File: config.mk
export PLATFORM = asap7
export DESIGN_NAME = sa_result_serializer
export DESIGN_NICKNAME = d
export VERILOG_FILES = /design/src/rtl/sa_result_serializer.sv
export SDC_FILE = /design/constraint.sdc
export NUM_CORES = 2
export LEC_CHECK = 0
export ABC_CLOCK_PERIOD_IN_PS = 1740
export BUFFER_PORTS_ARGS = -buffer_cell BUFx2_ASAP7_75t_R
export CORE_UTILIZATION = 62
export CORNER = BC
export CTS_CLUSTER_DIAMETER = 15
export CTS_CLUSTER_SIZE = 24
export DETAILED_ROUTE_END_ITERATION = 6
export PLACE_DENSITY = 0.93
export SETUP_SLACK_MARGIN = 2.0
export SLEW_MARGIN = 20
export SYNTH_ARGS = -nofsm -noshare
export SYNTH_HDL_FRONTEND = slang
export SYNTH_SLANG_ARGS = --single-unit
File: constraint.sdc
# times in ps, capacitances in fF
create_clock -name i_clk -period 1740 [get_ports i_clk]
set_input_delay 348 -clock i_clk [delete_from_list [all_inputs] [get_ports i_clk]]
set_output_delay 348 -clock i_clk [all_outputs]
set_load 5 [all_outputs]
File: src/rtl/sa_result_serializer.sv
// Buffers systolic-array result vectors in a DEPTH-entry FIFO and drains them byte-wise to a UART; first byte 3 cycles after strobe.
// i_tx_done paces every byte; a strobe into a full FIFO is dropped and latches o_overflow. Optional framing: SA_SER_FRAME_EN.
module sa_result_serializer #(
   parameter int N_LANES   = 16,
   parameter int W_LANE    = 32,
   parameter int W_BYTE    = 8,
   parameter int DEPTH     = 4,
   parameter int MSB_FIRST = 0
) (
   input  logic                        i_clk,
   input  logic                        i_rst,
   input  logic                        i_vec_dv,
   input  logic [N_LANES*W_LANE-1:0]   i_vec,
   output logic                        o_vec_ready,
   output logic                        o_tx_dv,
   output logic [W_BYTE-1:0]           o_tx_byte,
   input  logic                        i_tx_done,
   output logic                        o_busy,
   output logic                        o_overflow
);
   localparam int VW  = N_LANES * W_LANE;
   localparam int BPL = (W_LANE + W_BYTE - 1) / W_BYTE;
   localparam int PW  = BPL * W_BYTE;
   localparam int AW  = $clog2(DEPTH);
   localparam int CW  = AW + 1;
   localparam int LW  = (N_LANES > 1) ? $clog2(N_LANES) : 1;
   localparam int BW  = (BPL > 1) ? $clog2(BPL) : 1;
   localparam logic [CW-1:0] FULL      = CW'(DEPTH);
   localparam logic [LW-1:0] LAST_LANE = LW'(N_LANES - 1);
   localparam logic [BW-1:0] LAST_BYTE = BW'(BPL - 1);

   typedef enum logic [2:0] {
      IDLE, LOAD, SEND, WAIT
`ifdef SA_SER_FRAME_EN
      , HDR, CSUM
`endif
   } state_t;

   state_t            state, state_n, from_st;
   logic [VW-1:0]     mem [DEPTH];
   logic [AW-1:0]     wr_ptr, rd_ptr;
   logic [CW-1:0]     count;
   logic              push, pop;
   logic [VW-1:0]     vec_q;
   logic [LW-1:0]     lane_idx;
   logic [BW-1:0]     byte_idx;
   logic [BW-1:0]     eff_idx;
   logic [W_LANE-1:0] lane_sel;
   logic [PW-1:0]     lane_pad;
   logic [W_BYTE-1:0] byte_sel, tx_hold, tx_byte;
   logic              tx_dv, last_byte;
`ifdef SA_SER_FRAME_EN
   logic [W_BYTE-1:0] csum_q;
`endif

   // A pop in the same cycle never frees room for a write into a full FIFO.
   assign push = i_vec_dv && (count != FULL);
   assign pop  = (state == LOAD);

   always_ff @(posedge i_clk) begin
      if (push)
         mem[wr_ptr] <= i_vec;
   end

   always_ff @(posedge i_clk or posedge i_rst) begin
      if (i_rst) begin
         wr_ptr     <= '0;
         rd_ptr     <= '0;
         count      <= '0;
         o_overflow <= 1'b0;
      end else begin
         if (push)
            wr_ptr <= wr_ptr + 1'b1;
         if (pop)
            rd_ptr <= rd_ptr + 1'b1;
         count <= count + CW'(push) - CW'(pop);
         if (i_vec_dv && (count == FULL))
            o_overflow <= 1'b1;
      end
   end

   always_comb begin
      lane_sel = W_LANE'(vec_q >> (lane_idx * W_LANE));
      lane_pad = PW'(lane_sel);
      eff_idx  = (MSB_FIRST != 0) ? (LAST_BYTE - byte_idx) : byte_idx;
      byte_sel = W_BYTE'(lane_pad >> (eff_idx * W_BYTE));
   end

   assign last_byte = (lane_idx == LAST_LANE) && (byte_idx == LAST_BYTE);

   always_comb begin
      state_n = state;
      case (state)
         IDLE: if (count != '0) state_n = LOAD;
`ifdef SA_SER_FRAME_EN
         LOAD: state_n = HDR;
         HDR:  state_n = WAIT;
         CSUM: state_n = WAIT;
`else
         LOAD: state_n = SEND;
`endif
         SEND: state_n = WAIT;
         WAIT: begin
            if (i_tx_done) begin
`ifdef SA_SER_FRAME_EN
               if (from_st == HDR)
                  state_n = SEND;
               else if (from_st == CSUM)
                  state_n = (count != '0) ? LOAD : IDLE;
               else if (last_byte)
                  state_n = CSUM;
               else
                  state_n = SEND;
`else
               if (last_byte)
                  state_n = (count != '0) ? LOAD : IDLE;
               else
                  state_n = SEND;
`endif
            end
         end
         default: state_n = IDLE;
      endcase
   end

   always_comb begin
      tx_dv   = 1'b0;
      tx_byte = tx_hold;
      case (state)
         SEND: begin
            tx_dv   = 1'b1;
            tx_byte = byte_sel;
         end
`ifdef SA_SER_FRAME_EN
         HDR: begin
            tx_dv   = 1'b1;
            tx_byte = W_BYTE'(8'hA5);
         end
         CSUM: begin
            tx_dv   = 1'b1;
            tx_byte = csum_q;
         end
`endif
         default: ;
      endcase
   end

   always_ff @(posedge i_clk or posedge i_rst) begin
      if (i_rst) begin
         state    <= IDLE;
         from_st  <= IDLE;
         vec_q    <= '0;
         lane_idx <= '0;
         byte_idx <= '0;
         tx_hold  <= '0;
`ifdef SA_SER_FRAME_EN
         csum_q   <= '0;
`endif
      end else begin
         state <= state_n;
         if (state == LOAD) begin
            vec_q    <= mem[rd_ptr];
            lane_idx <= '0;
            byte_idx <= '0;
`ifdef SA_SER_FRAME_EN
            csum_q   <= '0;
`endif
         end
         if (tx_dv) begin
            tx_hold <= tx_byte;
            from_st <= state;
         end
`ifdef SA_SER_FRAME_EN
         if (state == SEND)
            csum_q <= csum_q ^ byte_sel;
`endif
         // Indices only move after a payload byte completes, never after header or checksum.
         if ((state == WAIT) && i_tx_done && (from_st == SEND)) begin
            if (byte_idx == LAST_BYTE) begin
               byte_idx <= '0;
               lane_idx <= (lane_idx == LAST_LANE) ? '0 : lane_idx + 1'b1;
            end else begin
               byte_idx <= byte_idx + 1'b1;
            end
         end
      end
   end

   assign o_tx_dv     = tx_dv;
   assign o_tx_byte   = tx_byte;
   assign o_vec_ready = (count != FULL);
   assign o_busy      = (state != IDLE) || (count != '0);

endmodule

* Word level (Yosys, flattened, before mapping)
Memory sizes are Yosys's and may differ from the RTL's. A register that Yosys moved wholly into a read port is not among the register bits. Index checks and enable logic that the tools add are counted. W data, S select, Z words.
Storage, ports and cells: output and inout bits 12, bits of input ports 516, bits in read-only memories 0, bits in latches 0, RAM bits 2048, word-level logic and storage cells 55, memories 1, flip-flop bits (word level) 28
Operators by class: div/mod/pow operators 0, muxes and demuxes 16, reduce and logical (&&, ||, !) cells 11, add/sub/neg operators 6, order comparisons 0, $mul 0, bitwise logic cells 0, shifts and indexed selects 2, equality and inequality tests 10
Memory list:
- mem | words 4, width 512, rd ports 1, clocked after Yosys merged registers in 1, write ports 1, RTL line 40 | logic [VW-1:0] mem [DEPTH];
Operators by type and width (number):
- $shr A512 B9 Y32 | 1
- $shr A32 B5 Y8 | 1
- $mux W4 | 4
- $pmux W3 S4 | 1
- $eq A3 B2 Y1 const B | 3
- $mux W2 | 4
- $mux W8 | 1
- $add A2 B1 Y2 const B | 3
- $mux W3 | 2
- $reduce_bool A3 Y1 | 2
- $logic_and A1 B1 Y1 | 5
- $add A4 B1 Y4 const B | 1
- $eq A4 B4 Y1 const B | 1
- $mux W1 | 4
- $ne A2 B2 Y1 const B | 2
- $add A3 B1 Y3 | 1
- $eq A3 B1 Y1 const B | 1
- $eq A3 B3 Y1 const B | 1
- $logic_not A3 Y1 | 1
- $ne A3 B3 Y1 const B | 1
- $sub A3 B1 Y3 | 1
- $eq A2 B2 Y1 const B | 1
- $reduce_and A2 Y1 | 1
- $reduce_bool A2 Y1 | 1
- $logic_or A1 B1 Y1 | 1

* Logic depth before layout (Yosys ltp)
depth in word-level cells 5, depth in mapped cells 10, gate-level depth less buffers 8

* Least setup slack after synthesis
OpenSTA, ideal clock, no wires.
kind register to output, start point register lane_idx[0], end point output o_tx_byte[4], path slack 1171.0 ps, buffers on the path 3, arrival 221.0 ps, data required time 1392.0 ps, stages on the path, launching flop included 8, cell sequence DFFASRHQNx1 BUFx3 BUFx2 BUFx2 OA21x2 OA211x2 OR5x1 OA31x2
On the way: word-level cells in the longest chain between the ends 3
RTL lines:
- from (decl) | RTL line 45 | logic [LW-1:0] lane_idx;
- from (signal assigned) | RTL line 181 | lane_idx <= (lane_idx == LAST_LANE) ? '0 : lane_idx + 1'b1;
- $shr A512 B9 Y32 | RTL line 83 | lane_sel = W_LANE'(vec_q >> (lane_idx * W_LANE));
- $shr A32 B5 Y8 | RTL line 86 | byte_sel = W_BYTE'(lane_pad >> (eff_idx * W_BYTE));
- $mux W8 | RTL line 129 | case (state)
- to (decl) | RTL line 16 | output logic [W_BYTE-1:0] o_tx_byte,
Every way passes these cells.

* Worst setup path after layout
start point register lane_idx[0], end point output o_tx_byte[2]
Same word-level chain as after synthesis.

==> impl_metrics.csv <==
group,metric,value,unit
run_status,status,"finished, violations left",
detailed_routing,wl_per_cell,3.131,microns
setup_path,end_kind,"output pin",
yosys,synth.area.top_cells,"DFFHQNx1, DFFASRHQNx1, AO21x1, NOR2x1, OA211x2",
clock_tree,clkTransAtPathRegs,22,ps
yosys,synth-async-reset-ratio,20.80,%
global_routing,grt_pass1_vias,99641,
power_and_ir_drop,internal-power,6.562,mW
yosys,synth_cell_types,38,
yosys,yosys.area_share.adder,0.01232,%
yosys,yosysWarnings,1,
yosys,dominantRegCellSynth,"DFFHQNx1",
clock_tree,hold_buffers,0,
global_routing,grt_pass1_wl,58960,microns
setup_path,critPathSlowestCell,"BUFx3",
finish,drive_above_1_share,19.66,%
placement,dp_cells,12703,
global_routing,use_m4,8.253,%
global_routing,use_m2,35.11,%
timing,hold_ws,39.00,ps
power_and_ir_drop,finalPower,9.571,mW
clock_tree,tritoncts,"built",
timing,max_slew_margin,-78.96,%
detailed_routing,m3_length,18560,microns
clock_tree,numClockSinks,2586,
yosys,yosys-top-cells-count,"AO21x1, NOR2x1, DFFHQNx1",
placement,place_area,0.001661,sq mm
timing,clock.fmax,1012,MHz
detailed_routing,vias_per_cell,8.581,
setup_path,crit_chain,"BUFx6f -> BUFx3 -> AND2x2 -> AO21x1 -> AO32x1 -> OR3x1 -> AOI21x1 -> OA31x2 -> BUFx2",
floorplanning,die_h,53.69,microns
finish,areaGrowthSynthToFinish,4.350,%
placement,io_buffers,527,
setup_path,crit_path_max_fanout,113,
setup_path,worstSetupStartpointType,"register",
yosys,syn_avg_cell_area,0.1392,sq um
finish,fillCellCount,11074,
placement,finalWeightedCongestion,0.6405,
timing,finalSetupTns,0,ps
yosys,netlist_instances,11903,
detailed_routing,num_vias,111042,
floorplanning,initial_utilization,62.22,%
yosys,synth_comb_area_leader,"compound AO/OA/AOI/OAI gates",
detailed_routing,drc,0,
detailed_routing,m2_length,11750,microns
timing,worst_pin_slew,572.7,ps
detailed_routing,wl,40510,microns
yosys,synth-seq-cells,2586,
power_and_ir_drop,switching_share,31.43,%
finish,final_area,0.001728,sq mm
global_routing,grt_max_degree,156,
yosys,synth_seq_area_share,48.37,%
detailed_routing,wl_m4,7774,microns
placement,post-place-ws,963.2,ps
clock_tree,cts_buffer_depth,3,
yosys,synth_top_area_share,36.05,%
global_routing,grt.overflow.total,0,
setup_path,slowest_delay,96,ps
floorplanning,io_pins,528,
floorplanning,rows,191,
detailed_routing,first_pass_iters,7,
finish,num_antenna_cells,0,
timing,fin_crit_sh,56.79,%
clock_tree,cts_root_buf,"BUFx16f",
floorplanning,fp.dieW,53.69,microns
floorplanning,coreArea,0.002662,sq mm
detailed_routing,drtAntennaViolNets,0,
setup_path,critPathArrivalTime,640,ps
yosys,yosys.area.top_type,"DFFHQNx1",
finish,final_cells,12941,
placement,dp_hpwl,26790,microns
detailed_routing,drt_iter0_markers,3276,
global_routing,grtUsagem3,31.05,%
power_and_ir_drop,power_switching,3.009,mW
yosys,yosys.area_share.simple,18.23,%
setup_path,path_buf_inv,3,
floorplanning,die_area,0.002882,sq mm
power_and_ir_drop,cellPowerDensity,5537,mW/mm^2
clock_tree,postCtsSetupBuffers,0,
finish,final_nets,12781,
timing,fin_crit,988.2,ps
power_and_ir_drop,p_clk_share,18.6,%
timing,rsz0062_at_grt,"no",
timing,drv_slew,195,
run_status,violations,"max-slew violations",
yosys,syn_area,0.001656,sq mm
yosys,synth_xor_area_share,0.06778,%
timing,clock_skew,15.48,ps
global_routing,grt_use_total,16.22,%
power_and_ir_drop,ir_worst_vdd,2.349,mV
global_routing,grt.busiest_layer,"M2",
yosys,synth_compound_area_share,25.61,%
power_and_ir_drop,power_leakage,1032,nW
clock_tree,insertion_delay,101,ps
setup_path,critPathKind,"reg2out",
setup_path,r2r_setup_slack,1120,ps
power_and_ir_drop,pwr-share-comb,32.9,%
min_path,hold_path.class,"reg2reg",
setup_path,cp_top_family,"buffers and inverters",
timing,setup_viol,0,
clock_tree,cts-resized-gates,0,
yosys,synth.most_common_cell,"AO21x1",
flow_run,max_cap_viol_count,0,
power_and_ir_drop,seq_power_share,48.5,%
setup_path,critical_path_required,1392,ps
timing,fin_ws,751.8,ps
finish,fin_util,64.92,%
timing,finalHoldViolCount,0,
clock_tree,cts-htree-levels,3,
clock_tree,cts_buffers,119,
==> final timing paths <==
| path | startpoint | endpoint | cells after the start |
|---|---|---|---|
| worst max-delay path | lane_idx[0] | o_tx_byte[2] | 9 |
| worst min-delay path | mem[2][390] | vec_q[390] | 2 |
| worst max register to register | rd_ptr[1] | vec_q[458] | 10 |
| worst min register to register | mem[2][390] | vec_q[390] | 2 |
| max in group asynchronous | i_rst | vec_q[326] | 5 |
| min in group asynchronous | i_rst | vec_q[360] | 2 |
==> metal layers <==
metal	share of wire (%)	vias up
M1	-	40013
M4	19	959
M3	46	10038
M5	5.7	39
M2	29	59979
M7	0.27	-
M6	0.047	14
==> flip-flops by register name (all words and copies together), names as in the netlist <==
register    cells
mem          2048
vec_q         512
tx_hold         8
lane_idx        4
count           3
byte_idx        2
from_st         2
rd_ptr          2
state           2
wr_ptr          2
o_overflow      1
==> cells in the final DEF, fill, tap and decap left out, drive strengths merged, types with 6 or more instances in the layout <==
master	n
AO21	2127
NOR2	2058
DFFHQN	2048
INV	918
BUF	859
NAND2	626
DFFASRHQN	538
TIEHI	538
OA211	521
AND2	419
AOI21	389
AO221	370
OR2	283
OAI21	262
OA21	140
AO222	129
OR3	27
OA222	26
AND3	23
OA33	12
AO32	12
OA31	12
CKINVDC	7
OR4	6
XNOR2	6
==> cell type report <==
| cell class | instances | area (sq um) | share of cell area, % |
|---|---|---|---|
| clock inverter | 9 | 3.630 | 0.2100 |
| tie | 538 | 23.53 | 1.361 |
| clock buffer | 214 | 59.22 | 3.426 |
| timing repair buffer | 645 | 55.74 | 3.225 |
| inverter | 916 | 40.18 | 2.325 |
| sequential | 2586 | 801.1 | 46.35 |
| tap | 575 | 16.77 | 0.9701 |
| multi-input combinational | 7458 | 728.2 | 42.13 |
==> worst register-to-register path: cells and delay by family, from the launching register on <==
kind                   cells  stage delay [ps]
buffers and inverters      7              415
and+or+nand+nor            1              100
DFF                        1               44
AOI/OAI and AO/OA          2               41
==> power by group through the flow <==
stage / Clock (mW) / Combinational (mW) / Sequential, mW
2_1_floorplan: 0 / 2.91 / 4.67
3_3_place_gp: 0 / 2.99 / 4.68
3_5_place_dp: 0 / 3.06 / 4.71
4_1_cts: 1.77 / 3.08 / 4.64
5_1_grt: 1.84 / 3.26 / 4.68
6_report: 1.78 / 3.15 / 4.64
==> logic make-up after synthesis <==
family / count (synthesis)
AOI/OAI and AO/OA: 4002
adders and majority gates: 1
buffers and inverters: 1858
other: 1
xor gates and xnor gates: 7
and+or+nand+nor: 3448
DFF: 2586
(Power assumes the default switching activity.)
